This design was run with a modified .lib file in place of the original IHP SG13G2 PDK's. Gate delays, capacitances and power were changed (see the excerpt below), so these are not the results of the original IHP SG13G2. The PDK's .lef, .gds and wire RC files are unchanged.

## src/rtl/spi_counter_pkg.sv

```systemverilog
// spi_counter_pkg: shared register codes, CTRL bit positions and SPI frame FSM states for spi_counter_bank
package spi_counter_pkg;
  localparam int CMD_BITS = 8;
  localparam logic [2:0] REG_CTRL  = 3'd0;
  localparam logic [2:0] REG_CMP   = 3'd1;
  localparam logic [2:0] REG_COUNT = 3'd2;
  localparam logic [2:0] REG_IRQ   = 3'd3;
  localparam int CTRL_EN   = 0;
  localparam int CTRL_CLR  = 1;
  localparam int CTRL_STOP = 2;
  localparam int CTRL_IRQ  = 3;
  typedef enum logic [1:0] {IDLE, CMD, DATA, DONE} state_e;
endpackage

```

## src/rtl/spi_counter_bank_if.sv

```systemverilog
// spi_counter_bank_if: SPI pin bundle
//   sck, ss (active-low), mosi driven by the host (master); miso driven by the counter bank (slave)
interface spi_counter_bank_if;
  logic sck;
  logic ss;
  logic mosi;
  logic miso;
  modport master (output sck, output ss, output mosi, input miso);
  modport slave  (input sck, input ss, input mosi, output miso);
endinterface

```

## src/rtl/spi_slave_frame.sv

```systemverilog
// spi_slave_frame: oversampled SPI mode-0 slave framing an 8-bit command plus WIDTH data bits
//   clk, rst        system clock, async active-high reset
//   spi             pin bundle (slave side); miso is 0 outside a frame
//   rdata_i         read data, loaded into the tx shifter while cmd_valid_o is high
//   cmd_o           command byte of the current frame
//   wdata_o         received data word
//   cmd_valid_o     one-cycle pulse the clk after the 8th sck rise
//   wr_commit_o     one-cycle pulse the clk after the WIDTH-th rise of a write frame
module spi_slave_frame
  import spi_counter_pkg::*;
#(
  parameter int WIDTH = 8
) (
  input  logic                clk,
  input  logic                rst,
  spi_counter_bank_if.slave   spi,
  input  logic [WIDTH-1:0]    rdata_i,
  output logic [CMD_BITS-1:0] cmd_o,
  output logic [WIDTH-1:0]    wdata_o,
  output logic                cmd_valid_o,
  output logic                wr_commit_o
);
  logic [1:0] sck_q, ss_q, mosi_q;
  logic sck_p_q, ss_p_q;
  state_e state_q;
  logic [5:0] bit_q;
  logic [CMD_BITS-1:0] cmd_q;
  logic [WIDTH-1:0] rx_q;
  logic [WIDTH:0] tx_q;
  logic cmd_valid_q, wr_commit_q;
  logic rise, fall;
  assign rise = sck_q[1] & ~sck_p_q;
  assign fall = ~sck_q[1] & sck_p_q;
  // tx_q carries one spare bit above the data so the first fall after the load exposes the MSB
  assign spi.miso = (state_q != IDLE) & tx_q[WIDTH];
  assign cmd_o = cmd_q;
  assign wdata_o = rx_q;
  assign cmd_valid_o = cmd_valid_q;
  assign wr_commit_o = wr_commit_q;
  // ss synchroniser resets to "low" so a select held low across reset is not seen as a new frame
  always_ff @(posedge clk or posedge rst)
    if (rst) begin
      sck_q <= '0;
      ss_q <= '0;
      mosi_q <= '0;
      sck_p_q <= 1'b0;
      ss_p_q <= 1'b0;
      state_q <= IDLE;
      bit_q <= '0;
      cmd_q <= '0;
      rx_q <= '0;
      tx_q <= '0;
      cmd_valid_q <= 1'b0;
      wr_commit_q <= 1'b0;
    end else begin
      sck_q <= {sck_q[0], spi.sck};
      ss_q <= {ss_q[0], spi.ss};
      mosi_q <= {mosi_q[0], spi.mosi};
      sck_p_q <= sck_q[1];
      ss_p_q <= ss_q[1];
      cmd_valid_q <= 1'b0;
      wr_commit_q <= 1'b0;
      if (cmd_valid_q) tx_q <= {1'b0, rdata_i};
      if (ss_q[1]) state_q <= IDLE;
      else if (state_q == IDLE) begin
        if (ss_p_q) begin
          state_q <= CMD;
          bit_q <= '0;
          tx_q <= '0;
        end
      end else if (state_q == CMD && rise) begin
        cmd_q <= {cmd_q[CMD_BITS-2:0], mosi_q[1]};
        bit_q <= bit_q + 6'd1;
        if (bit_q == 6'(CMD_BITS - 1)) begin
          state_q <= DATA;
          bit_q <= '0;
          cmd_valid_q <= 1'b1;
        end
      end else if (state_q == DATA && rise) begin
        rx_q <= {rx_q[WIDTH-2:0], mosi_q[1]};
        bit_q <= bit_q + 6'd1;
        if (bit_q == 6'(WIDTH - 1)) begin
          state_q <= DONE;
          wr_commit_q <= ~cmd_q[CMD_BITS-1];
        end
      end else if (state_q == DATA && fall) tx_q <= {tx_q[WIDTH-1:0], 1'b0};
    end
endmodule

```

## src/rtl/spi_counter_bank.sv

```systemverilog
// spi_counter_bank: SPI-controlled bank of CHANNELS event counters with per-channel compare and match flags
//   clk, rst   system clock, async active-high reset
//   spi        SPI pin bundle (slave side)
//   inc        per-channel count events, one count per cycle high
//   match      registered count==cmp flags
//   irq        OR of sticky pending match-edge bits (only when SPI_COUNTER_IRQ_EN is defined)
module spi_counter_bank
  import spi_counter_pkg::*;
#(
  parameter int WIDTH    = 8,
  parameter int CHANNELS = 4
) (
  input  logic                clk,
  input  logic                rst,
  spi_counter_bank_if.slave   spi,
  input  logic [CHANNELS-1:0] inc,
  output logic [CHANNELS-1:0] match
`ifdef SPI_COUNTER_IRQ_EN
  ,
  output logic                irq
`endif
);
`ifdef SPI_COUNTER_IRQ_EN
  localparam logic [WIDTH-1:0] CTRL_WMASK = WIDTH'(4'hf);
`else
  localparam logic [WIDTH-1:0] CTRL_WMASK = WIDTH'(4'h7);
`endif
  localparam logic [WIDTH-1:0] CLR_BIT = WIDTH'(1) << CTRL_CLR;
  logic [CMD_BITS-1:0] cmd;
  logic [WIDTH-1:0] wdata, rdata;
  logic cmd_valid, wr_commit;
  logic [WIDTH-1:0] ctrl_q [CHANNELS];
  logic [WIDTH-1:0] cmp_q [CHANNELS];
  logic [WIDTH-1:0] cnt_q [CHANNELS];
  logic [CHANNELS-1:0] match_q, hit, wr_sel, step;
  logic [2:0] reg_sel;
  logic [3:0] ch_sel;
  assign reg_sel = cmd[6:4];
  assign ch_sel = cmd[3:0];
  assign match = match_q;
  spi_slave_frame #(.WIDTH(WIDTH)) u_frame (
    .clk(clk),
    .rst(rst),
    .spi(spi),
    .rdata_i(rdata),
    .cmd_o(cmd),
    .wdata_o(wdata),
    .cmd_valid_o(cmd_valid),
    .wr_commit_o(wr_commit)
  );
  // stop mode compares against the live count so the counter halts exactly at cmp rather than one past it
  always_comb begin
    hit = '0;
    wr_sel = '0;
    step = '0;
    for (int c = 0; c < CHANNELS; c++) begin
      hit[c] = cnt_q[c] == cmp_q[c];
      wr_sel[c] = wr_commit && ch_sel == 4'(c);
      step[c] = ctrl_q[c][CTRL_EN] & inc[c] & ~(ctrl_q[c][CTRL_STOP] & hit[c]);
    end
  end
`ifdef SPI_COUNTER_IRQ_EN
  logic [CHANNELS-1:0] pend_q, irq_en, pend_clr;
  assign irq = |pend_q;
  always_comb begin
    irq_en = '0;
    for (int c = 0; c < CHANNELS; c++) irq_en[c] = ctrl_q[c][CTRL_IRQ];
    pend_clr = (wr_commit && reg_sel == REG_IRQ) ? CHANNELS'(wdata) : '0;
  end
  // hit & ~match_q is the cycle in which match rises; set is OR-ed after the clear so it wins
  always_ff @(posedge clk or posedge rst)
    if (rst) pend_q <= '0;
    else pend_q <= (pend_q & ~pend_clr) | (hit & ~match_q & irq_en);
`endif
  // a channel outside the bank never matches ch_sel, so its reads stay 0
  always_comb begin
    rdata = '0;
    for (int c = 0; c < CHANNELS; c++)
      if (cmd_valid && ch_sel == 4'(c))
        rdata = reg_sel == REG_CTRL ? ctrl_q[c] : reg_sel == REG_CMP ? cmp_q[c] : reg_sel == REG_COUNT ? cnt_q[c] : '0;
`ifdef SPI_COUNTER_IRQ_EN
    if (cmd_valid && reg_sel == REG_IRQ) rdata = WIDTH'(pend_q);
`endif
  end
  always_ff @(posedge clk or posedge rst)
    if (rst) begin
      match_q <= '1;
      for (int c = 0; c < CHANNELS; c++) begin
        ctrl_q[c] <= '0;
        cmp_q[c] <= '0;
        cnt_q[c] <= '0;
      end
    end else begin
      match_q <= hit;
      for (int c = 0; c < CHANNELS; c++) begin
        ctrl_q[c] <= (wr_sel[c] && reg_sel == REG_CTRL) ? wdata & CTRL_WMASK : ctrl_q[c] & ~CLR_BIT;
        cmp_q[c] <= (wr_sel[c] && reg_sel == REG_CMP) ? wdata : cmp_q[c];
        cnt_q[c] <= ctrl_q[c][CTRL_CLR] ? '0 :
                    (wr_sel[c] && reg_sel == REG_COUNT) ? wdata :
                    step[c] ? cnt_q[c] + 1'b1 : cnt_q[c];
      end
    end
endmodule

```

## src/flat_wrapper.sv

```systemverilog
// flat-port wrapper written by rule: the top's interface ports become plain ports
module spi_counter_bank_flat import spi_counter_pkg::*;
#(
  parameter int WIDTH    = 8,
  parameter int CHANNELS = 4
)
  (clk, rst, inc, match, spi_sck, spi_ss, spi_mosi, spi_miso);
  spi_counter_bank_if spi_i ();
  input  logic clk;
  input  logic rst;
  input  logic [CHANNELS-1:0] inc;
  output logic [CHANNELS-1:0] match;
  input wire logic [$bits(spi_i.sck)-1:0] spi_sck;
  input wire logic [$bits(spi_i.ss)-1:0] spi_ss;
  input wire logic [$bits(spi_i.mosi)-1:0] spi_mosi;
  output wire logic [$bits(spi_i.miso)-1:0] spi_miso;
  assign spi_i.sck = spi_sck;
  assign spi_i.ss = spi_ss;
  assign spi_i.mosi = spi_mosi;
  assign spi_miso = spi_i.miso;
  spi_counter_bank #(.WIDTH(WIDTH), .CHANNELS(CHANNELS)) u_core (.clk(clk), .rst(rst), .spi(spi_i), .inc(inc), .match(match));
endmodule
```

## config.mk

```make
export PLATFORM = ihp-sg13g2
export DESIGN_NAME = spi_counter_bank_flat
export DESIGN_NICKNAME = d
export VERILOG_FILES = /design/src/rtl/spi_counter_pkg.sv /design/src/rtl/spi_counter_bank_if.sv /design/src/rtl/spi_slave_frame.sv /design/src/rtl/spi_counter_bank.sv /design/src/flat_wrapper.sv
export SDC_FILE = /design/constraint.sdc
export NUM_CORES = 1
export LEC_CHECK = 0
export BUFFER_PORTS_ARGS = -buffer_cell sg13g2_buf_4
export CORE_ASPECT_RATIO = 0.9
export CORE_MARGIN = 30
export CORE_UTILIZATION = 62
export CTS_CLUSTER_SIZE = 6
export DETAILED_ROUTE_END_ITERATION = 10
export GPL_TIMING_DRIVEN = 0
export LIB_FILES = /design/modified/sg13g2_stdcell_typ_1p20V_25C.lib
export PLACE_DENSITY = 0.83
export SETUP_SLACK_MARGIN = 0.5
export SLEW_MARGIN = 20
export SYNTH_ARGS = -nofsm -noshare
export SYNTH_HDL_FRONTEND = slang
export SYNTH_SLANG_ARGS = --single-unit
```

## constraint.sdc

```tcl
create_clock -name clk -period 4.6 [get_ports clk]
set_input_delay 0.92 -clock clk [delete_from_list [all_inputs] [get_ports clk]]
set_output_delay 0.92 -clock clk [all_outputs]
set_load 0.05 [all_outputs]
```

## ihp-sg13g2_excerpts/config.mk

```make
# Excerpt of ihp-sg13g2/config.mk
# A value set with ?= is a default, which the design's own settings replace.
export DONT_USE_CELLS += \
sg13g2_lgcp_1 \
sg13g2_sighold \
sg13g2_slgcp_1 \
sg13g2_dfrbp_2
export IO_PLACER_V ?= Metal2
export IO_PLACER_H ?= Metal3
export MIN_ROUTING_LAYER    ?= Metal2
export MAX_ROUTING_LAYER    ?= Metal5
```

## ihp-sg13g2_excerpts/tech.lef

```lef
# Excerpt of ihp-sg13g2/lef/sg13g2_tech.lef
LAYER Metal2
  TYPE ROUTING ;
  DIRECTION VERTICAL ;
  PITCH 0.48 ;
  WIDTH 0.20 ;
END Metal2
LAYER Metal3
  TYPE ROUTING ;
  DIRECTION HORIZONTAL ;
  PITCH 0.42 ;
  WIDTH 0.20 ;
END Metal3
LAYER Metal4
  TYPE ROUTING ;
  DIRECTION VERTICAL ;
  PITCH 0.48 ;
  WIDTH 0.20 ;
END Metal4
LAYER Metal5
  TYPE ROUTING ;
  DIRECTION HORIZONTAL ;
  PITCH 0.42 ;
  WIDTH 0.20 ;
END Metal5
# Excerpt of ihp-sg13g2/lef/sg13g2_stdcell.lef
SITE CoreSite
  CLASS CORE ;
  SIZE 0.48 BY 3.78 ;
END CoreSite
```

## ihp-sg13g2_excerpts/setRC.tcl

```tcl
# Excerpt of ihp-sg13g2/setRC.tcl
# kohm/um and pF/um, for estimates until the routed wires are extracted.
set_layer_rc -layer Metal2 -resistance 2.53519E-03 -capacitance 1.69121E-04
set_layer_rc -layer Metal3 -resistance 1.54329E-03 -capacitance 1.82832E-04
set_layer_rc -layer Metal4 -resistance 6.31424E-04 -capacitance 1.66454E-04
set_layer_rc -layer Metal5 -resistance 6.84051E-04 -capacitance 8.57431E-05
set_wire_rc -signal -resistance 2.07259E-03 -capacitance 1.73072E-04
set_wire_rc -clock -resistance 2.48603E-03 -capacitance 1.44812E-04
```

## ihp-sg13g2_excerpts/modified/cells.lib

```liberty
/* modified .lib: these are not the original PDK's values */
/* Excerpt of the modified library that the flow read. It holds, for a selection of cell families,
   the type with the most instances after synthesis (run 1). It also covers part of the worst setup
   path after layout (run 1). Some of that path's arcs have their delay table, with only the index
   points near the path's slews and loads. Further tables are examples, with their first few index
   points only. Everything else is left out. */
/* /design/modified/sg13g2_stdcell_typ_1p20V_25C.lib (modified) */
library (sg13g2_stdcell_typ_1p20V_25C) {
  delay_model : table_lookup;
  capacitive_load_unit (1,pf);
  leakage_power_unit : "1pW";
  time_unit : "1ns";
  voltage_unit : "1V";
  input_threshold_pct_fall : 50;
  input_threshold_pct_rise : 50;
  nom_voltage : 1.2;
  output_threshold_pct_fall : 50;
  output_threshold_pct_rise : 50;
  slew_lower_threshold_pct_fall : 20;
  slew_lower_threshold_pct_rise : 20;
  slew_upper_threshold_pct_fall : 80;
  slew_upper_threshold_pct_rise : 80;
  power_lut_template (POWER_7x7ds1) {
    variable_1 : input_transition_time;
    variable_2 : total_output_net_capacitance;
  }
  lu_table_template (TIMING_DELAY_7x7ds1) {
    variable_1 : input_net_transition;
    variable_2 : total_output_net_capacitance;
  }
  power_lut_template (passive_POWER_7x1ds1) {
    variable_1 : input_transition_time;
  }
  cell (sg13g2_a21oi_1) {
    area : 9.072;
    cell_leakage_power : 101.885;
    pin (Y) {
      direction : "output";
      function : "!((A1*A2)+B1)";
      timing () {
        related_pin : "A1";
        timing_sense : negative_unate;
        timing_type : combinational;
        cell_rise (TIMING_DELAY_7x7ds1) {
          index_1 ("0.0186, 0.0966, 0.174");
          index_2 ("0.001, 0.0234, 0.039");
          values ( \
            "0.0501939, 0.191212, 0.287548", \
            "0.0777331, 0.225943, 0.322732", \
            "0.0928082, 0.255144, 0.353164" \
          );
        }
      }
    }
    pin (A1) {
      direction : "input";
      capacitance : 0.00301392;
    }
    pin (A2) {
      direction : "input";
      capacitance : 0.00304949;
    }
    pin (B1) {
      direction : "input";
      capacitance : 0.00287829;
    }
  }
  cell (sg13g2_and2_1) {
    area : 9.072;
    cell_leakage_power : 125.225;
    pin (X) {
      direction : "output";
      function : "(A*B)";
      timing () {
        related_pin : "A";
        timing_sense : positive_unate;
        timing_type : combinational;
        cell_rise (TIMING_DELAY_7x7ds1) {
          index_1 ("0.0186, 0.0966, 0.174");
          index_2 ("0.001, 0.0234, 0.039");
          values ( \
            "0.0497231, 0.101311, 0.134089", \
            "0.0738654, 0.126184, 0.158904", \
            "0.0897082, 0.142646, 0.175536" \
          );
        }
      }
    }
    pin (A) {
      direction : "input";
      capacitance : 0.00226288;
    }
    pin (B) {
      direction : "input";
      capacitance : 0.00225715;
    }
  }
  cell (sg13g2_buf_1) {
    area : 7.2576;
    pin (X) {
      direction : "output";
      function : "A";
      timing () {
        related_pin : "A";
        timing_sense : positive_unate;
        timing_type : combinational;
        cell_fall (TIMING_DELAY_7x7ds1) {
          index_1 ("0.0186, 0.0966");
          index_2 ("0.001, 0.0234, 0.039");
          values ( \
            "0.0479555, 0.0981808, 0.129924", \
            "0.077788, 0.129344, 0.161147" \
          );
        }
      }
    }
    pin (A) {
      direction : "input";
      capacitance : 0.00172018;
    }
  }
  cell (sg13g2_buf_2) {
    area : 9.072;
    pin (X) {
      direction : "output";
      function : "A";
      timing () {
        related_pin : "A";
        timing_sense : positive_unate;
        timing_type : combinational;
        cell_fall (TIMING_DELAY_7x7ds1) {
          index_1 ("0.0186, 0.0966");
          index_2 ("0.001, 0.0468");
          values ( \
            "0.0555534, 0.111537", \
            "0.0885691, 0.145736" \
          );
        }
      }
    }
    pin (A) {
      direction : "input";
      capacitance : 0.00199064;
    }
  }
  cell (sg13g2_buf_4) {
    area : 14.5152;
    cell_leakage_power : 536.393;
    pin (X) {
      direction : "output";
      function : "A";
      timing () {
        related_pin : "A";
        timing_sense : positive_unate;
        timing_type : combinational;
        cell_fall (TIMING_DELAY_7x7ds1) {
          index_1 ("0.0186, 0.0966, 0.174");
          index_2 ("0.001, 0.0936");
          values ( \
            "0.0568246, 0.115248", \
            "0.090859, 0.1502", \
            "0.113318, 0.174557" \
          );
        }
      }
    }
    pin (A) {
      direction : "input";
      capacitance : 0.00281363;
    }
  }
  cell (sg13g2_dfrbpq_1) {
    area : 48.9888;
    cell_leakage_power : 413.518;
    pin (Q) {
      direction : "output";
      function : "IQ";
      timing () {
        related_pin : "CLK";
        timing_sense : non_unate;
        timing_type : rising_edge;
        cell_fall (TIMING_DELAY_7x7ds1) {
          index_1 ("0.0186, 0.0966, 0.174");
          index_2 ("0.001, 0.0234, 0.039");
          values ( \
            "0.166628, 0.225847, 0.263229", \
            "0.207246, 0.266601, 0.304131", \
            "0.234551, 0.293876, 0.331365" \
          );
        }
      }
    }
    pin (CLK) {
      direction : "input";
      capacitance : 0.00252041;
      internal_power () {
        rise_power (passive_POWER_7x1ds1) {
          index_1 ("0.0186, 0.0966, 0.174");
          values ( \
            "0.00927931, 0.00895482, 0.008977" \
          );
        }
      }
    }
    pin (D) {
      direction : "input";
      capacitance : 0.00129185;
    }
    pin (RESET_B) {
      direction : "input";
      capacitance : 0.00462886;
    }
    ff (IQ,IQN) {
      clear : "RESET_B'";
      clocked_on : "CLK";
      next_state : "D";
    }
  }
  cell (sg13g2_inv_1) {
    area : 5.4432;
    cell_leakage_power : 71.1936;
    pin (Y) {
      direction : "output";
      function : "!(A)";
      timing () {
        related_pin : "A";
        timing_sense : negative_unate;
        timing_type : combinational;
        cell_rise (TIMING_DELAY_7x7ds1) {
          index_1 ("0.0186, 0.0966");
          index_2 ("0.001, 0.0234, 0.039");
          values ( \
            "0.0259115, 0.10697, 0.161453", \
            "0.0501901, 0.160498, 0.217151" \
          );
        }
      }
    }
    pin (A) {
      direction : "input";
      capacitance : 0.00249468;
    }
  }
  cell (sg13g2_mux2_1) {
    area : 18.144;
    cell_leakage_power : 325.167;
    pin (X) {
      direction : "output";
      function : "(!S*A0)+(S*A1)";
      timing () {
        related_pin : "A0";
        timing_sense : positive_unate;
        timing_type : combinational;
        cell_rise (TIMING_DELAY_7x7ds1) {
          index_1 ("0.0186, 0.0966, 0.174");
          index_2 ("0.001, 0.0234, 0.039");
          values ( \
            "0.0699862, 0.132546, 0.171869", \
            "0.101446, 0.1643, 0.203709", \
            "0.122854, 0.1865, 0.226035" \
          );
        }
      }
      internal_power () {
        related_pin : "S";
        rise_power (POWER_7x7ds1) {
          index_1 ("0.0186, 0.0966, 0.174");
          index_2 ("0.001, 0.0234, 0.039");
          values ( \
            "0.00717065, 0.00747132, 0.00749305", \
            "0.00709849, 0.00738392, 0.00743005", \
            "0.00707384, 0.00730334, 0.007352" \
          );
        }
      }
    }
    pin (A0) {
      direction : "input";
      capacitance : 0.00264152;
    }
    pin (A1) {
      direction : "input";
      capacitance : 0.00274038;
    }
    pin (S) {
      direction : "input";
      capacitance : 0.00479779;
    }
  }
  cell (sg13g2_nand2_1) {
    area : 7.2576;
    cell_leakage_power : 142.18;
    pin (Y) {
      direction : "output";
      function : "!(A*B)";
      timing () {
        related_pin : "A";
        timing_sense : negative_unate;
        timing_type : combinational;
        cell_rise (TIMING_DELAY_7x7ds1) {
          index_1 ("0.0186, 0.0966");
          index_2 ("0.001, 0.0234, 0.039");
          values ( \
            "0.016357, 0.0625394, 0.0936691", \
            "0.031468, 0.0932494, 0.12549" \
          );
        }
      }
    }
    pin (A) {
      direction : "input";
      capacitance : 0.0023376;
    }
    pin (B) {
      direction : "input";
      capacitance : 0.00241228;
    }
  }
  cell (sg13g2_nor2_1) {
    area : 7.2576;
    cell_leakage_power : 96.1913;
    pin (Y) {
      direction : "output";
      function : "!(A+B)";
      timing () {
        related_pin : "B";
        timing_sense : negative_unate;
        timing_type : combinational;
        cell_rise (TIMING_DELAY_7x7ds1) {
          index_1 ("0.0186, 0.0966, 0.174");
          index_2 ("0.0234, 0.039");
          values ( \
            "0.156132, 0.239919", \
            "0.188965, 0.272844", \
            "0.219898, 0.304974" \
          );
        }
      }
    }
    pin (A) {
      direction : "input";
      capacitance : 0.00310149;
    }
    pin (B) {
      direction : "input";
      capacitance : 0.00297744;
    }
  }
  cell (sg13g2_nor2b_1) {
    area : 9.072;
    pin (Y) {
      direction : "output";
      function : "!(A+!B_N)";
      timing () {
        related_pin : "A";
        timing_sense : negative_unate;
        timing_type : combinational;
        cell_fall (TIMING_DELAY_7x7ds1) {
          index_1 ("0.174, 0.3294");
          index_2 ("0.001, 0.0234");
          values ( \
            "0.0506676, 0.14336", \
            "0.0639461, 0.191161" \
          );
        }
      }
    }
    pin (A) {
      direction : "input";
      capacitance : 0.00298195;
    }
    pin (B_N) {
      direction : "input";
      capacitance : 0.00231125;
    }
  }
  cell (sg13g2_o21ai_1) {
    area : 9.072;
    cell_leakage_power : 108.91;
    pin (Y) {
      direction : "output";
      function : "!((A1+A2)*B1)";
      timing () {
        related_pin : "A1";
        timing_sense : negative_unate;
        timing_type : combinational;
        cell_rise (TIMING_DELAY_7x7ds1) {
          index_1 ("0.0186, 0.0966");
          index_2 ("0.001, 0.0234");
          values ( \
            "0.0621626, 0.207973", \
            "0.0886739, 0.23811" \
          );
        }
      }
    }
    pin (A1) {
      direction : "input";
      capacitance : 0.00337155;
    }
    pin (A2) {
      direction : "input";
      capacitance : 0.0033406;
    }
    pin (B1) {
      direction : "input";
      capacitance : 0.00320963;
    }
  }
  cell (sg13g2_or2_1) {
    area : 9.072;
    cell_leakage_power : 110.299;
    pin (X) {
      direction : "output";
      function : "(A+B)";
      timing () {
        related_pin : "A";
        timing_sense : positive_unate;
        timing_type : combinational;
        cell_rise (TIMING_DELAY_7x7ds1) {
          index_1 ("0.0186, 0.0966, 0.174");
          index_2 ("0.001, 0.0234");
          values ( \
            "0.0501664, 0.108883", \
            "0.0832421, 0.142425", \
            "0.104572, 0.164529" \
          );
        }
      }
    }
    pin (A) {
      direction : "input";
      capacitance : 0.00249344;
    }
    pin (B) {
      direction : "input";
      capacitance : 0.00232009;
    }
  }
  cell (sg13g2_xor2_1) {
    area : 14.5152;
    cell_leakage_power : 295.707;
    pin (X) {
      direction : "output";
      function : "(A^B)";
      timing () {
        related_pin : "A";
        timing_sense : non_unate;
        timing_type : combinational;
        cell_rise (TIMING_DELAY_7x7ds1) {
          index_1 ("0.0186, 0.0966, 0.174");
          index_2 ("0.001, 0.0234");
          values ( \
            "0.0663606, 0.215454", \
            "0.0986937, 0.252857", \
            "0.11848, 0.284342" \
          );
        }
      }
      internal_power () {
        related_pin : "B";
        rise_power (POWER_7x7ds1) {
          index_1 ("0.0186, 0.0966");
          index_2 ("0.001, 0.0234");
          values ( \
            "0.0043045, 0.00405086", \
            "0.00388236, 0.00384873" \
          );
        }
      }
    }
    pin (A) {
      direction : "input";
      capacitance : 0.00494093;
    }
    pin (B) {
      direction : "input";
      capacitance : 0.00441662;
    }
  }
}
```

(results with the modified .lib)
Cells and area after synthesis (run 1), for the excerpt's cell types
- cells by type (library cell ; number ; area (um2)):
    dfrbpq_1 ; 123 ; 6025.6
    mux2_1 ; 71 ; 1288.2
    o21ai_1 ; 61 ; 553.4
    xor2_1 ; 60 ; 870.9
    a21oi_1 ; 47 ; 426.4
    nor2_1 ; 33 ; 239.5
    nand2_1 ; 24 ; 174.2
    buf_4 ; 23 ; 333.8
    buf_2 ; 23 ; 208.7
    buf_1 ; 23 ; 166.9
    inv_1 ; 21 ; 114.3
    and2_1 ; 8 ; 72.6
    or2_1 ; 7 ; 63.5
    nor2b_1 ; 6 ; 54.4
    types not in the excerpt (22) ; 145 ; 1700.9
    all cells ; 675 ; 12293.4

Worst setup path after layout (run 1), arc by arc
With extracted wires. A load is pins plus wire; the timer also models wire resistance, so a delay can differ from the table's value at that load.
- kind: register -> output
- launch clock arrival: 0.2949 ns
- arc by arc (library cell ; arc ; edges ; input wire delay (ns) ; input transition (ns) ; fanout ; load (pF) ; cell delay (ns) ; output arrival (ns)):
    dfrbpq_1 ; CLK -> Q ; rise -> fall ; 0.0000 ; 0.0197 ; 1 ; 0.0023 ; 0.1707 ; 0.4656
    buf_2 ; A -> X ; fall -> fall ; 0.0000 ; 0.0194 ; 2 ; 0.0056 ; 0.0615 ; 0.5272
    buf_1 ; A -> X ; fall -> fall ; 0.0000 ; 0.0201 ; 8 ; 0.0270 ; 0.1059 ; 0.6332
    nor2_1 ; B -> Y ; fall -> rise ; 0.0001 ; 0.0815 ; 6 ; 0.0252 ; 0.1918 ; 0.8250
    nor2b_1 ; A -> Y ; rise -> fall ; 0.0003 ; 0.2040 ; 1 ; 0.0032 ; 0.0632 ; 0.8885
    buf_4 ; A -> X ; fall -> fall ; 0.0000 ; 0.0450 ; 1 ; 0.0532 ; 0.1008 ; 0.9894
- data arrival time: 0.9903 ns
- data required time: 3.6800 ns
- setup slack: 2.6897 ns

(results with the modified .lib)
==> results of run 1 <==
==> layout make-up <==
| cell class | instances | share of cell area |
|---|---|---|
| flip-flops and latches | 123 | 0.418 |
| multi-input cells | 456 | 0.368 |
| clock buffers | 49 | 0.104 |
| plain buffers | 75 | 0.0591 |
| repair buffers | 66 | 0.0398 |
| inverters | 21 | 0.00794 |
| clock inverters | 5 | 0.00189 |
==> stage by stage <==
stage / power, mW / instance area (um2) / hold WS [ps] / utilization
after global routing: 2.44 / 14400 / 211 / 0.736
after detailed placement: 1.32 / 12900 / 202 / 0.658
after CTS: 2.38 / 14400 / 208 / 0.736
after floorplan: 1.29 / 12300 / 198 / -
after global placement: 1.31 / 12500 / 201 / 0.638
final: 2.38 / 14400 / 208 / 0.736
==> final timing paths <==
kind / startpoint / endpoint / slack, ps / cells past startpoint
min reg2reg: u_core.u_frame.ss_q[0] / u_core.u_frame.ss_q[1] / 210 / 0
min: u_core.u_frame.ss_q[0] / u_core.u_frame.ss_q[1] / 210 / 0
max: u_core.u_frame.state_q[1] / spi_miso / 2690 / 5
min in group asynchronous: rst / u_core.ctrl_q[24] / 1080 / 3
max in group asynchronous: rst / u_core.cmp_q[23] / 3010 / 5
max reg2reg: u_core.u_frame.cmd_o[5] / u_core.u_frame.tx_q[5] / 2940 / 9
==> layer usage <==
metal,up-vias,share of wire,track usage
Metal1,2698,-,-
Metal2,2763,0.50,0.222
Metal3,302,0.43,0.135
Metal4,13,0.065,0.00388
Metal5,-,0.0028,0
==> power breakdown <==
group	internal, mW	total, mW	switching [mW]
combinational	0.0358	0.109	0.0726
clock	0.699	1.07	0.367
sequential	1.20	1.21	0.00648
==> layout by cell type, fill, tap and decap left out, types with 5 or more instances in the layout <==
master	count
sg13g2_and2_1	8
sg13g2_xor2_1	60
sg13g2_buf_16	16
sg13g2_nand3_1	23
sg13g2_a22oi_1	27
sg13g2_buf_4	36
sg13g2_buf_1	76
sg13g2_dfrbpq_1	123
sg13g2_nor4_1	11
sg13g2_inv_1	26
sg13g2_nand2_1	24
sg13g2_nor3_1	9
sg13g2_nor2b_1	6
sg13g2_a221oi_1	6
sg13g2_and3_1	5
sg13g2_nand2b_1	17
sg13g2_mux2_1	71
sg13g2_a21oi_1	47
sg13g2_o21ai_1	61
sg13g2_buf_2	23
sg13g2_or2_1	7
sg13g2_nand4_1	17
sg13g2_nor2_1	33
sg13g2_buf_8	39
==> worst max-delay path, stage by stage (launching register included) <==
cell,delay (ps)
sg13g2_dfrbpq_1,170
sg13g2_buf_2,60
sg13g2_buf_1,110
sg13g2_nor2_1,190
sg13g2_nor2b_1,60
sg13g2_buf_4,100
==> flip-flops by register name, summed over array words and instances (netlist names), 2 cells and up <==
name                    flops
u_core.u_frame.ss_q         2
u_core.u_frame.wdata_o      8
u_core.cnt_q               32
u_core.u_frame.cmd_o        8
u_core.u_frame.mosi_q       2
u_core.u_frame.tx_q         9
u_core.u_frame.state_q      2
u_core.ctrl_q              12
u_core.match                4
u_core.u_frame.sck_q        2
u_core.cmp_q               32
u_core.u_frame.bit_q        6
==> logic make-up after synthesis <==
| kind of cell | Yosys count | synth area share |
|---|---|---|
| AO/OA/AOI/OAI | 145 | 0.115 |
| buffers and inverters | 96 | 0.0785 |
| XOR/XNOR | 61 | 0.0720 |
| AND/OR/NAND/NOR | 178 | 0.137 |
| multiplexers | 72 | 0.108 |
| flip-flops | 123 | 0.490 |
==> flow_summary.html, run 1 <==
<table>
<tr><th>Metric</th><th>Value</th></tr>
<tr><th colspan="2">Run status</th></tr>
<tr><td>Status</td><td>complete, but fails checks</td></tr>
<tr><td>Violated checks</td><td>max-fanout violations</td></tr>
<tr><th colspan="2">Place</th></tr>
<tr><td>Placed insts</td><td>741</td></tr>
<tr><td>Final HPWL from detailed placement</td><td>~19000 um</td></tr>
<tr><td>Placer Congestion</td><td>0.519</td></tr>
<tr><td>Number of port buffers</td><td>13</td></tr>
<tr><td>Place WS</td><td>2740 ps</td></tr>
<tr><th colspan="2">Floorplanning</th></tr>
<tr><td>Initial cell density of the core</td><td>0.629</td></tr>
<tr><td>Tapcell count</td><td>0</td></tr>
<tr><td>Number of cell rows</td><td>35</td></tr>
<tr><td>Die Footprint</td><td>40400 um2</td></tr>
<tr><td>Die X-Extent</td><td>208 um</td></tr>
<tr><td>Die outline height</td><td>just under 200 um</td></tr>
<tr><td>Total core area</td><td>roughly 20000 um2</td></tr>
<tr><td>I/O Pins</td><td>14</td></tr>
<tr><th colspan="2">Routing</th></tr>
<tr><td>Vias</td><td>5776</td></tr>
<tr><td>Total Metal3 wirelength after detailed routing</td><td>roughly 11000 um</td></tr>
<tr><td>Post-detailed-route via-to-cell ratio</td><td>7.27</td></tr>
<tr><td>Total routed wirelength</td><td>roughly 26000 um</td></tr>
<tr><td>DRC violations left</td><td>0</td></tr>
<tr><td>Number of design-rule violations left by the first detailed-router iteration</td><td>approximately 460</td></tr>
<tr><td>Antenna Violating Nets Remaining</td><td>0</td></tr>
<tr><td>First-pass iteration count of the detailed router</td><td>5</td></tr>
<tr><td>Average wire per cell in the routed design</td><td>33.0 um</td></tr>
<tr><td>Post-route Metal2 wirelength</td><td>13200 um</td></tr>
<tr><td>Metal4 Routed Length</td><td>1700 um</td></tr>
<tr><th colspan="2">Global routing</th></tr>
<tr><td>GRT Total Usage</td><td>0.0877</td></tr>
<tr><td>Initial antenna violation count</td><td>0</td></tr>
<tr><td>Number of global-route vias before repair</td><td>approximately 5.6k</td></tr>
<tr><td>Congestion Overflow GR</td><td>0</td></tr>
<tr><td>Global-route wire length before repair</td><td>39900 um</td></tr>
<tr><td>Largest net degree at the start of global routing</td><td>17</td></tr>
<tr><th colspan="2">Timing</th></tr>
<tr><td>Top achievable clock speed</td><td>0.523 GHz</td></tr>
<tr><td>Final Hold Violating Endpoints</td><td>0</td></tr>
<tr><td>Worst clock skew on the final layout</td><td>6.74 ps</td></tr>
<tr><td>Pins over their fanout limit</td><td>1</td></tr>
<tr><td>Final critical-path required period</td><td>1910 ps</td></tr>
<tr><td>Worst setup margin</td><td>2690 ps</td></tr>
<tr><td>Slew Limit Fails</td><td>0</td></tr>
<tr><td>Final critical-path share of the clock period</td><td>0.415</td></tr>
<tr><td>Relative max-transition margin</td><td>0.870</td></tr>
<tr><td>Setup repair after global routing missed its margin</td><td>no</td></tr>
<tr><td>Summed negative setup slack over all endpoints</td><td>0 ps</td></tr>
<tr><td>Endpoints failing setup</td><td>0</td></tr>
<tr><td>Slew at the pin with the worst max-slew slack</td><td>327 ps</td></tr>
<tr><th colspan="2">Synthesis</th></tr>
<tr><td>Ys flop type</td><td>sg13g2_dfrbpq_1</td></tr>
<tr><td>Mapped Nets</td><td>684</td></tr>
<tr><td>Cells taking the most area after synthesis</td><td>sg13g2_dfrbpq_1 (49%), sg13g2_mux2_1 (10%), sg13g2_xor2_1 (7.1%)</td></tr>
<tr><td>Post-synth cell types</td><td>36</td></tr>
<tr><td>Per-instance average area after synthesis</td><td>18.2 um2</td></tr>
<tr><td>Most numerous cell types in the synthesized netlist</td><td>sg13g2_dfrbpq_1 (123), sg13g2_mux2_1 (71), sg13g2_o21ai_1 (61), sg13g2_xor2_1 (60), sg13g2_a21oi_1 (47)</td></tr>
<tr><td>Share of the synthesized area in the top cell type</td><td>0.490</td></tr>
<tr><td>Synthesized instance count</td><td>about 680</td></tr>
<tr><td>Biggest area consumer among synthesized cells</td><td>sg13g2_dfrbpq_1</td></tr>
<tr><td>Yosys reg bits</td><td>123</td></tr>
<tr><td>Total number of yosys warnings</td><td>1</td></tr>
<tr><td>Seq/Total Area, Yosys</td><td>0.490</td></tr>
<tr><td>Mapped cell area</td><td>12300 um2</td></tr>
<tr><td>Library cell with the highest instance count after synthesis</td><td>sg13g2_dfrbpq_1</td></tr>
<tr><th colspan="2">Final layout</th></tr>
<tr><td>Number of nets in the finished design</td><td>about 800</td></tr>
<tr><td>Syn-to-layout area delta</td><td>17.1%</td></tr>
<tr><td>Layout filler cell count</td><td>a little over 800</td></tr>
<tr><td>Fraction of layout cells with a size suffix above 1</td><td>0.152</td></tr>
<tr><td>Area used by multi-input combinational logic</td><td>5300 um2</td></tr>
<tr><td>Storage element area</td><td>6030 um2</td></tr>
<tr><td>Antenna Diode Count</td><td>0</td></tr>
<tr><td>Fin cells</td><td>approximately 800</td></tr>
<tr><th colspan="2">Pwr</th></tr>
<tr><td>LEAKAGE</td><td>598 nW</td></tr>
<tr><td>Maximum VDD drop</td><td>1730 uV</td></tr>
<tr><td>P per Cell Area</td><td>165 nW/um2</td></tr>
<tr><th colspan="2">Critical path</th></tr>
<tr><td>Arrival time of the worst setup path</td><td>990 ps</td></tr>
<tr><td>Worst setup SP type</td><td>flop</td></tr>
<tr><td>Capturing element type of the critical path</td><td>primary output</td></tr>
<tr><td>Critical path start-end classification</td><td>reg2out</td></tr>
<tr><td>Data required time of the critical path</td><td>between 3000 and 4000 ps</td></tr>
<tr><td>CP max FO</td><td>8</td></tr>
<tr><th colspan="2">Clock network</th></tr>
<tr><td>Post-CTS setup buffer count</td><td>0</td></tr>
<tr><td>Clock latency on the worst-skew pair</td><td>300 ps</td></tr>
<tr><td>Resized cells post-CTS</td><td>0</td></tr>
<tr><td>Number of CTS-inserted buffers</td><td>49</td></tr>
<tr><td>Number of hold buffers added after CTS</td><td>0</td></tr>
<tr><td>Clock tree from TritonCTS</td><td>done</td></tr>
<tr><td>CTS HTree Levels</td><td>5</td></tr>
<tr><td>Sink Count</td><td>123</td></tr>
<tr><td>Clock Root Buffer</td><td>sg13g2_buf_8</td></tr>
<tr><td>Clk slew on worst S/H paths</td><td>20 ps</td></tr>
<tr><td>Clock Path Buffers</td><td>3</td></tr>
<tr><th colspan="2">Flow run</th></tr>
<tr><td>Number of max-cap violations</td><td>0</td></tr>
<tr><th colspan="2">Hold path</th></tr>
<tr><td>Path category of the worst min-delay check</td><td>reg2reg</td></tr>
</table>
(Power assumes the default switching activity.)
==> run 2: changes to the inputs <==
--- a/config.mk
+++ b/config.mk
@@ -8,12 +8,12 @@
 export BUFFER_PORTS_ARGS = -buffer_cell sg13g2_buf_4
 export CORE_ASPECT_RATIO = 0.9
 export CORE_MARGIN = 30
-export CORE_UTILIZATION = 62
+export CORE_UTILIZATION = 56
 export CTS_CLUSTER_SIZE = 6
 export DETAILED_ROUTE_END_ITERATION = 10
 export GPL_TIMING_DRIVEN = 0
 export LIB_FILES = /design/modified/sg13g2_stdcell_typ_1p20V_25C.lib
-export PLACE_DENSITY = 0.83
+export PLACE_DENSITY = 0.79
 export SETUP_SLACK_MARGIN = 0.5
 export SLEW_MARGIN = 20
 export SYNTH_ARGS = -nofsm -noshare
==> constraint.sdc (replaced) <==
create_clock -name clk -period 1.6 [get_ports clk]
set_input_delay 0.32 -clock clk [delete_from_list [all_inputs] [get_ports clk]]
set_output_delay 0.32 -clock clk [all_outputs]
set_load 0.05 [all_outputs]
(results with the modified .lib)
==> flow_summary.html, run 2 (synthesis results as in run 1) <==
<table>
<tr><th>Metric</th><th>Value</th></tr>
<tr><th colspan="2">Critical path</th></tr>
<tr><td>Total buffers and inverters traversed by the critical path</td><td>9 (was 3)</td></tr>
<tr><td>R2r startpoint</td><td>u_core.cnt_q[11] (was u_core.u_frame.cmd_o[5])</td></tr>
<tr><td>Slowest cell on the critical path</td><td>sg13g2_dfrbpq_1 (was sg13g2_nor2_1)</td></tr>
<tr><td>Crit-path most repeated cell</td><td>sg13g2_buf_1</td></tr>
<tr><td>Worst setup SP type</td><td>flop (unchanged)</td></tr>
<tr><td>Internal reg-to-reg setup slack</td><td>320 ps (was 2940 ps)</td></tr>
<tr><td>Top cell family by delay on the critical path</td><td>buffers and inverters (unchanged)</td></tr>
<tr><td>Arrival time of the worst setup path</td><td>1450 ps (was 990 ps)</td></tr>
<tr><td>Critical Path, Cell by Cell</td><td>xor2_1, nor4_2, buf_1, buf_1, buf_1, buf_2, buf_1, buf_1, buf_1, buf_1, buf_1, nand2_2 (was buf_2, buf_1, nor2_1, nor2b_1, buf_4)</td></tr>
<tr><td>Data required time of the critical path</td><td>1770 ps (was 3680 ps)</td></tr>
<tr><td>Slowest Stage Delay on Critical Path</td><td>240 ps (was 190 ps)</td></tr>
<tr><td>Number of cells on the worst reg-to-reg path</td><td>12 (was 9)</td></tr>
<tr><td>Critical path start-end classification</td><td>reg2reg (was reg2out)</td></tr>
<tr><td>CP max FO</td><td>4 (was 8)</td></tr>
<tr><td>Terminus of the critical flop-to-flop path</td><td>u_core.match[2] (was u_core.u_frame.tx_q[5])</td></tr>
<tr><td>Capturing element type of the critical path</td><td>flop (was primary output)</td></tr>
<tr><th colspan="2">Pwr</th></tr>
<tr><td>Switching Power</td><td>1.35 mW (was 0.446 mW)</td></tr>
<tr><td>Combinational Power Share</td><td>0.062 (was 0.046)</td></tr>
<tr><td>P per Cell Area</td><td>423 nW/um2 (was 165 nW/um2)</td></tr>
<tr><td>Share of power burned in the clock network</td><td>0.441 (was 0.448)</td></tr>
<tr><td>Switching part of the total</td><td>0.194 (was 0.187)</td></tr>
<tr><td>Maximum VDD drop</td><td>24700 uV (was 1730 uV)</td></tr>
<tr><td>Seq pwr share</td><td>0.497 (was 0.506)</td></tr>
<tr><td>Internal power</td><td>5.63 mW (was 1.93 mW)</td></tr>
<tr><td>LEAKAGE</td><td>707 nW (was 598 nW)</td></tr>
<tr><th colspan="2">Final layout</th></tr>
<tr><td>Commonest non-fill, non-tap cell in the layout</td><td>sg13g2_buf_1 (was sg13g2_dfrbpq_1)</td></tr>
<tr><td>Syn-to-layout area delta</td><td>34.4% (was 17.1%)</td></tr>
<tr><td>Fin cells</td><td>894 (was 795)</td></tr>
<tr><td>Fraction of layout cells with a size suffix above 1</td><td>0.249 (was 0.152)</td></tr>
<tr><td>Number of nets in the finished design</td><td>900 (was 801)</td></tr>
<tr><td>Utilization after layout</td><td>0.760 (was 0.736)</td></tr>
<tr><td>Antenna Diode Count</td><td>0 (unchanged)</td></tr>
<tr><td>Most used cells in the layout excluding fill and tap cells</td><td>sg13g2_buf_1 (127), sg13g2_dfrbpq_1 (116), sg13g2_buf_8 (76) (was sg13g2_dfrbpq_1 (123), sg13g2_buf_1 (76), sg13g2_mux2_1 (71))</td></tr>
<tr><td>Largest registers</td><td>u_core.cmp_q x32, u_core.cnt_q x32, u_core.ctrl_q x12 (unchanged)</td></tr>
<tr><th colspan="2">Timing</th></tr>
<tr><td>Slew Limit Fails</td><td>0 (unchanged)</td></tr>
<tr><td>Relative max-transition margin</td><td>0.892 (was 0.870)</td></tr>
<tr><td>Final Hold Violating Endpoints</td><td>0 (unchanged)</td></tr>
<tr><td>Final critical-path share of the clock period</td><td>0.801</td></tr>
<tr><td>Top achievable clock speed</td><td>0.780 GHz</td></tr>
<tr><td>Worst clock skew on the final layout</td><td>10.8 ps (was 6.74 ps)</td></tr>
<tr><td>Worst setup margin</td><td>318 ps (was 2690 ps)</td></tr>
<tr><td>Setup repair after global routing missed its margin</td><td>yes (was no)</td></tr>
<tr><td>Pins over their fanout limit</td><td>1 (unchanged)</td></tr>
<tr><td>Endpoints failing setup</td><td>0 (unchanged)</td></tr>
<tr><td>Final critical-path required period</td><td>1280 ps</td></tr>
<tr><td>Summed negative setup slack over all endpoints</td><td>0 ps (unchanged)</td></tr>
<tr><td>Slew at the pin with the worst max-slew slack</td><td>270 ps (was 327 ps)</td></tr>
<tr><th colspan="2">Global routing</th></tr>
<tr><td>GRT Total Usage</td><td>0.0875 (was 0.0877)</td></tr>
<tr><td>Global-route wire length before repair</td><td>43500 um (was 39900 um)</td></tr>
<tr><td>Congestion Overflow GR</td><td>0 (unchanged)</td></tr>
<tr><td>Initial antenna violation count</td><td>0 (unchanged)</td></tr>
<tr><td>Number of global-route vias before repair</td><td>5975 (was 5573)</td></tr>
<tr><td>Largest net degree at the start of global routing</td><td>17 (unchanged)</td></tr>
<tr><th colspan="2">Floorplanning</th></tr>
<tr><td>Die Footprint</td><td>43400 um2 (was 40400 um2)</td></tr>
<tr><td>Tapcell count</td><td>0 (unchanged)</td></tr>
<tr><td>Die outline height</td><td>201 um (was 194 um)</td></tr>
<tr><td>I/O Pins</td><td>14 (unchanged)</td></tr>
<tr><td>Die X-Extent</td><td>216 um (was 208 um)</td></tr>
<tr><td>Initial cell density of the core</td><td>0.565 (was 0.629)</td></tr>
<tr><td>Number of cell rows</td><td>37 (was 35)</td></tr>
<tr><td>Total core area</td><td>21800 um2 (was 19600 um2)</td></tr>
<tr><th colspan="2">Routing</th></tr>
<tr><td>Total Metal3 wirelength after detailed routing</td><td>12600 um (was 11300 um)</td></tr>
<tr><td>Vias</td><td>6421 (was 5776)</td></tr>
<tr><td>Average wire per cell in the routed design</td><td>35.0 um (was 33.0 um)</td></tr>
<tr><td>Post-detailed-route via-to-cell ratio</td><td>7.18 (was 7.27)</td></tr>
<tr><td>First-pass iteration count of the detailed router</td><td>7 (was 5)</td></tr>
<tr><td>Total routed wirelength</td><td>31300 um (was 26200 um)</td></tr>
<tr><td>DRC violations left</td><td>0 (unchanged)</td></tr>
<tr><td>Antenna Violating Nets Remaining</td><td>0 (unchanged)</td></tr>
<tr><td>Post-route Metal2 wirelength</td><td>15300 um (was 13200 um)</td></tr>
<tr><td>Metal4 Routed Length</td><td>3210 um (was 1700 um)</td></tr>
<tr><td>Number of design-rule violations left by the first detailed-router iteration</td><td>678 (was 455)</td></tr>
<tr><th colspan="2">Place</th></tr>
<tr><td>Placed insts</td><td>740 (was 741)</td></tr>
<tr><td>Place WS</td><td>65.4 ps (was 2740 ps)</td></tr>
<tr><td>Number of port buffers</td><td>13 (unchanged)</td></tr>
<tr><td>Final HPWL from detailed placement</td><td>18700 um (was 19000 um)</td></tr>
<tr><td>Placer Congestion</td><td>0.521 (was 0.519)</td></tr>
<tr><th colspan="2">Clock network</th></tr>
<tr><td>Clock tree from TritonCTS</td><td>done (unchanged)</td></tr>
<tr><td>CTS HTree Levels</td><td>5 (unchanged)</td></tr>
<tr><td>Sink Count</td><td>123 (unchanged)</td></tr>
<tr><td>Clock Root Buffer</td><td>sg13g2_buf_8 (unchanged)</td></tr>
<tr><td>Number of CTS-inserted buffers</td><td>49 (unchanged)</td></tr>
<tr><td>Clock Path Buffers</td><td>3 (unchanged)</td></tr>
<tr><td>Clock latency on the worst-skew pair</td><td>300 ps (about the same)</td></tr>
<tr><td>Clk slew on worst S/H paths</td><td>20 ps (about the same)</td></tr>
<tr><th colspan="2">Hold path</th></tr>
<tr><td>Depth of the worst hold-timing path</td><td>1 (was 0)</td></tr>
<tr><td>Launch instance of the worst min-delay path</td><td>spi_ss (was u_core.u_frame.ss_q[0])</td></tr>
<tr><td>Worst hold endpoint</td><td>u_core.u_frame.ss_q[0] (was u_core.u_frame.ss_q[1])</td></tr>
<tr><td>Path category of the worst min-delay check</td><td>in2reg (was reg2reg)</td></tr>
<tr><th colspan="2">Run status</th></tr>
<tr><td>Violated checks</td><td>max-fanout violations (unchanged)</td></tr>
<tr><td>Status</td><td>complete, but fails checks (unchanged)</td></tr>
<tr><th colspan="2">Flow run</th></tr>
<tr><td>Number of max-cap violations</td><td>0 (unchanged)</td></tr>
</table>
run 2: power groups by stage:
stage	clock, mW	sequential (mW)	combinational [mW]
2_1_floorplan	0	3.48	0.200
3_3_place_gp	0	3.48	0.264
3_5_place_dp	0	3.49	0.305
4_1_cts	3.06	3.46	0.367
5_1_grt	3.23	3.47	0.456
6_report	3.08	3.47	0.434
run 2: worst max path at each step:
stage / slack (ps) / end / depth (start not counted) / startpoint
after floorplan: 550 / u_core.cmp_q[27] / 8 / u_core.u_frame.cmd_o[4]
after global placement: 430 / u_core.u_frame.tx_q[1] / 7 / u_core.u_frame.cmd_o[4]
after detailed placement: 70 / u_core.u_frame.tx_q[0] / 10 / u_core.u_frame.cmd_o[5]
after CTS: 430 / u_core.u_frame.tx_q[1] / 9 / u_core.u_frame.cmd_o[4]
after global routing: 260 / u_core.match[2] / 12 / u_core.cnt_q[11]
final: 320 / u_core.match[2] / 12 / u_core.cnt_q[11]
run 2: repair_timing:
item	CTS	global route
endpoints found under the setup margin	100	98
cloned	0	0
hold buffers	0	0
pin swaps	59	75
setup buffers	60	40
resized for setup	115	77
run 2: layer usage:
| metal | part of all wire | global-route usage |
|---|---|---|
| Metal2 | 0.49 | 0.220 |
| Metal3 | 0.40 | 0.132 |
| Metal4 | 0.10 | 0.0107 |
| Metal5 | 0.0058 | 0 |
run 2: cell type report:
| type | count | area, um2 |
|---|---|---|
| Multi-Input combinational cell | 456 | 5570 |
| Buffer | 75 | 1290 |
| Sequential cell | 123 | 6040 |
| Timing Repair Buffer | 165 | 1960 |
| Clock buffer | 49 | 1500 |
| Fill cell | 759 | 5230 |
| Clock inverter | 5 | 27.2 |
| Inverter | 21 | 132 |
run 2: per-stage QoR:
| stage | hold WS, ps | instance area, um2 | total power, mW |
|---|---|---|---|
| floorplan | 198 | 12300 | 3.68 |
| global placement | 199 | 12500 | 3.75 |
| detailed placement | 199 | 12900 | 3.79 |
| CTS | 89.0 | 15700 | 6.90 |
| global route | 79.3 | 16500 | 7.16 |
| finish | 111 | 16500 | 6.98 |
==> run 3: changes to the inputs <==
--- a/config.mk
+++ b/config.mk
@@ -8,12 +8,12 @@
 export BUFFER_PORTS_ARGS = -buffer_cell sg13g2_buf_4
 export CORE_ASPECT_RATIO = 0.9
 export CORE_MARGIN = 30
-export CORE_UTILIZATION = 56
+export CORE_UTILIZATION = 62
 export CTS_CLUSTER_SIZE = 6
 export DETAILED_ROUTE_END_ITERATION = 10
 export GPL_TIMING_DRIVEN = 0
 export LIB_FILES = /design/modified/sg13g2_stdcell_typ_1p20V_25C.lib
-export PLACE_DENSITY = 0.79
+export PLACE_DENSITY = 0.83
 export SETUP_SLACK_MARGIN = 0.5
 export SLEW_MARGIN = 20
 export SYNTH_ARGS = -nofsm -noshare
==> constraint.sdc (replaced) <==
create_clock -name clk -period 1.3 [get_ports clk]
set_input_delay 0.26 -clock clk [delete_from_list [all_inputs] [get_ports clk]]
set_output_delay 0.26 -clock clk [all_outputs]
set_load 0.05 [all_outputs]
(results with the modified .lib)
==> flow_summary.html, run 3 (synthesis results as in run 1) <==
<table>
<tr><th>Metric</th><th>Value</th></tr>
<tr><th colspan="2">Global routing</th></tr>
<tr><td>Congestion Overflow GR</td><td>0 (unchanged)</td></tr>
<tr><td>Number of global-route vias before repair</td><td>6434 (was 5975)</td></tr>
<tr><td>Global-route wire length before repair</td><td>50400 um (was 43500 um)</td></tr>
<tr><td>Initial antenna violation count</td><td>0 (unchanged)</td></tr>
<tr><td>GRT Total Usage</td><td>0.113 (was 0.0875)</td></tr>
<tr><td>Largest net degree at the start of global routing</td><td>17 (unchanged)</td></tr>
<tr><th colspan="2">Final layout</th></tr>
<tr><td>Utilization after layout</td><td>0.891 (was 0.760)</td></tr>
<tr><td>Syn-to-layout area delta</td><td>41.7% (was 34.4%)</td></tr>
<tr><td>Commonest non-fill, non-tap cell in the layout</td><td>sg13g2_buf_1 (unchanged)</td></tr>
<tr><td>Fraction of layout cells with a size suffix above 1</td><td>0.326 (was 0.249)</td></tr>
<tr><td>Number of nets in the finished design</td><td>935 (was 900)</td></tr>
<tr><td>Largest registers</td><td>u_core.cmp_q x32, u_core.cnt_q x32, u_core.ctrl_q x12 (unchanged)</td></tr>
<tr><td>Antenna Diode Count</td><td>0 (unchanged)</td></tr>
<tr><td>Most used cells in the layout excluding fill and tap cells</td><td>sg13g2_buf_1 (118), sg13g2_dfrbpq_1 (110), sg13g2_buf_8 (92) (was sg13g2_buf_1 (127), sg13g2_dfrbpq_1 (116), sg13g2_buf_8 (76))</td></tr>
<tr><th colspan="2">Place</th></tr>
<tr><td>Number of port buffers</td><td>13 (unchanged)</td></tr>
<tr><td>Placer Congestion</td><td>0.505 (was 0.521)</td></tr>
<tr><td>Final HPWL from detailed placement</td><td>19100 um (was 18700 um)</td></tr>
<tr><th colspan="2">Run status</th></tr>
<tr><td>Status</td><td>complete, but fails checks (unchanged)</td></tr>
<tr><td>Violated checks</td><td>max-fanout violations, negative setup slack (was max-fanout violations)</td></tr>
<tr><th colspan="2">Routing</th></tr>
<tr><td>Highest metal layer with signal wires</td><td>Metal5 (unchanged)</td></tr>
<tr><td>Number of design-rule violations left by the first detailed-router iteration</td><td>1039 (was 678)</td></tr>
<tr><td>Metal4 Routed Length</td><td>7250 um (was 3210 um)</td></tr>
<tr><td>Antenna Violating Nets Remaining</td><td>0 (unchanged)</td></tr>
<tr><td>DRC violations left</td><td>0 (unchanged)</td></tr>
<tr><td>Total routed wirelength</td><td>40000 um (was 31300 um)</td></tr>
<tr><td>Vias</td><td>7524 (was 6421)</td></tr>
<tr><td>Average wire per cell in the routed design</td><td>43.1 um (was 35.0 um)</td></tr>
<tr><td>Post-route Metal2 wirelength</td><td>17500 um (was 15300 um)</td></tr>
<tr><td>First-pass iteration count of the detailed router</td><td>5 (was 7)</td></tr>
<tr><td>Total Metal3 wirelength after detailed routing</td><td>14700 um (was 12600 um)</td></tr>
<tr><td>Post-detailed-route via-to-cell ratio</td><td>8.10 (was 7.18)</td></tr>
<tr><th colspan="2">Timing</th></tr>
<tr><td>Setup repair after global routing missed its margin</td><td>yes (unchanged)</td></tr>
<tr><td>Final Hold Violating Endpoints</td><td>0 (unchanged)</td></tr>
<tr><td>Top achievable clock speed</td><td>0.669 GHz (was 0.780 GHz)</td></tr>
<tr><td>Slew Limit Fails</td><td>0 (unchanged)</td></tr>
<tr><td>Post-Route Hold Slack</td><td>48.4 ps (was 111 ps)</td></tr>
<tr><td>Pins over their fanout limit</td><td>1 (unchanged)</td></tr>
<tr><td>Slew at the pin with the worst max-slew slack</td><td>290 ps (was 270 ps)</td></tr>
<tr><td>Worst setup margin</td><td>-195 ps (was 318 ps)</td></tr>
<tr><td>Endpoints failing setup</td><td>11 (was 0)</td></tr>
<tr><td>Relative max-transition margin</td><td>0.885 (was 0.892)</td></tr>
<tr><td>Final critical-path required period</td><td>1500 ps (was 1280 ps)</td></tr>
<tr><td>Final critical-path share of the clock period</td><td>1.15 (was 0.801)</td></tr>
<tr><td>Worst clock skew on the final layout</td><td>11.0 ps (was 10.8 ps)</td></tr>
<tr><th colspan="2">Floorplanning</th></tr>
<tr><td>Initial cell density of the core</td><td>0.629 (was 0.565)</td></tr>
<tr><td>Die outline height</td><td>194 um (was 201 um)</td></tr>
<tr><td>Die Footprint</td><td>40400 um2 (was 43400 um2)</td></tr>
<tr><td>I/O Pins</td><td>14 (unchanged)</td></tr>
<tr><td>Total core area</td><td>19600 um2 (was 21800 um2)</td></tr>
<tr><td>Tapcell count</td><td>0 (unchanged)</td></tr>
<tr><td>Number of cell rows</td><td>35 (was 37)</td></tr>
<tr><td>Die X-Extent</td><td>208 um (was 216 um)</td></tr>
<tr><th colspan="2">Flow run</th></tr>
<tr><td>Number of max-cap violations</td><td>0 (unchanged)</td></tr>
<tr><th colspan="2">Clock network</th></tr>
<tr><td>Clock latency on the worst-skew pair</td><td>300 ps (about the same)</td></tr>
<tr><td>Sink Count</td><td>123 (unchanged)</td></tr>
<tr><td>Number of hold buffers added after CTS</td><td>0 (unchanged)</td></tr>
<tr><td>Clock tree from TritonCTS</td><td>done (unchanged)</td></tr>
<tr><td>Clock Path Buffers</td><td>3 (unchanged)</td></tr>
<tr><td>Clk slew on worst S/H paths</td><td>20 ps (about the same)</td></tr>
<tr><td>CTS HTree Levels</td><td>5 (unchanged)</td></tr>
<tr><td>Number of CTS-inserted buffers</td><td>49 (unchanged)</td></tr>
<tr><td>Clock Root Buffer</td><td>sg13g2_buf_8 (unchanged)</td></tr>
<tr><th colspan="2">Critical path</th></tr>
<tr><td>Worst setup SP type</td><td>flop (unchanged)</td></tr>
<tr><td>Slowest cell on the critical path</td><td>sg13g2_nor4_2 (was sg13g2_dfrbpq_1)</td></tr>
<tr><td>Crit-path most repeated cell</td><td>sg13g2_buf_8 (was sg13g2_buf_1)</td></tr>
<tr><td>Slowest Stage Delay on Critical Path</td><td>230 ps (was 240 ps)</td></tr>
<tr><td>Top cell family by delay on the critical path</td><td>compound AO/OA/AOI/OAI gates (was buffers and inverters)</td></tr>
<tr><td>Critical path start-end classification</td><td>reg2reg (unchanged)</td></tr>
<tr><td>CP max FO</td><td>8 (was 4)</td></tr>
<tr><td>Capturing element type of the critical path</td><td>flop (unchanged)</td></tr>
<tr><td>Total buffers and inverters traversed by the critical path</td><td>3 (was 9)</td></tr>
<tr><td>Critical Path, Cell by Cell</td><td>buf_8, xor2_1, nor4_2, nand3_1, buf_4, buf_8, a21oi_2, a22oi_1, o21ai_1 (was xor2_1, nor4_2, buf_1, buf_1, buf_1, buf_2, buf_1, buf_1, buf_1, buf_1, buf_1, nand2_2)</td></tr>
<tr><td>Data required time of the critical path</td><td>1430 ps (was 1770 ps)</td></tr>
<tr><td>Arrival time of the worst setup path</td><td>1630 ps (was 1450 ps)</td></tr>
<tr><th colspan="2">Pwr</th></tr>
<tr><td>LEAKAGE</td><td>495 nW (was 707 nW)</td></tr>
<tr><td>Seq pwr share</td><td>0.486 (was 0.497)</td></tr>
<tr><td>Switching Power</td><td>1.87 mW (was 1.35 mW)</td></tr>
<tr><td>P per Cell Area</td><td>506 nW/um2 (was 423 nW/um2)</td></tr>
<tr><td>Internal power</td><td>6.94 mW (was 5.63 mW)</td></tr>
<tr><td>Maximum VDD drop</td><td>6240 uV (was 24700 uV)</td></tr>
<tr><td>Share of power burned in the clock network</td><td>0.446 (was 0.441)</td></tr>
<tr><td>Switching part of the total</td><td>0.212 (was 0.194)</td></tr>
<tr><td>Power, Total</td><td>8.82 mW (was 6.98 mW)</td></tr>
<tr><td>Combinational Power Share</td><td>0.069 (was 0.062)</td></tr>
<tr><th colspan="2">Hold path</th></tr>
<tr><td>Path category of the worst min-delay check</td><td>in2reg (unchanged)</td></tr>
</table>
## run 3: layout make-up
| type | instances | area [um2] |
|---|---|---|
| Buffer | 75 | 1310 |
| Clock buffer | 49 | 1500 |
| Clock inverter | 5 | 27.2 |
| Fill cell | 420 | 2140 |
| Inverter | 21 | 143 |
| Multi-Input combinational cell | 456 | 5700 |
| Sequential cell | 123 | 6050 |
| Timing Repair Buffer | 200 | 2690 |
## run 3: through the flow
step           TNS (ps)  setup WS [ps]  instance area [um2]  instances
2_1_floorplan         0            294                12500        675
3_3_place_gp          0            147                12700        688
3_5_place_dp      -2850           -231                13100        741
4_1_cts               0           75.3                16400        875
5_1_grt           -1650           -218                17400        929
6_report           -889           -195                17400        929
## run 3: worst paths after layout
| check | startpoint | to | slack, ps | cells after the start |
|---|---|---|---|---|
| setup / recovery | u_core.cnt_q[13] | u_core.cnt_q[15] | -200 | 9 |
| hold / removal | spi_ss | u_core.u_frame.ss_q[0] | 50 | 1 |
| setup reg to reg | u_core.cnt_q[13] | u_core.cnt_q[15] | -200 | 9 |
| hold reg to reg | u_core.u_frame.sck_q[0] | u_core.u_frame.sck_q[1] | 210 | 0 |
| max in group asynchronous | rst | u_core.cmp_q[8] | 520 | 5 |
| min in group asynchronous | rst | u_core.cnt_q[31] | 400 | 4 |
## run 3: power by group through the flow
stage	registers, mW	logic, mW	clock network (mW)
after floorplan	4.28	0.254	0
after global placement	4.29	0.337	0
after detailed placement	4.29	0.382	0
after CTS	4.27	0.491	3.76
after global routing	4.29	0.624	4.07
final	4.28	0.607	3.93
## run 3: routing by layer
layer,vias up,global-route usage
Metal5,-,0
Metal3,907,0.158
Metal2,3571,0.290
Metal4,77,0.0201
Metal1,2969,-
## run 3: timing repair
action,4_1_cts,5_1_grt
setup buffers,80,54
gates resized for setup,170,100
endpoints found under the setup margin,157,128
pin swaps,67,75
## run 3: worst register-to-register path: stages, from the launching register on
cell,delay [ps]
sg13g2_dfrbpq_1,210
sg13g2_buf_8,80
sg13g2_xor2_1,120
sg13g2_nor4_2,230
sg13g2_nand3_1,130
sg13g2_buf_4,100
sg13g2_buf_8,70
sg13g2_a21oi_2,90
sg13g2_a22oi_1,130
sg13g2_o21ai_1,160
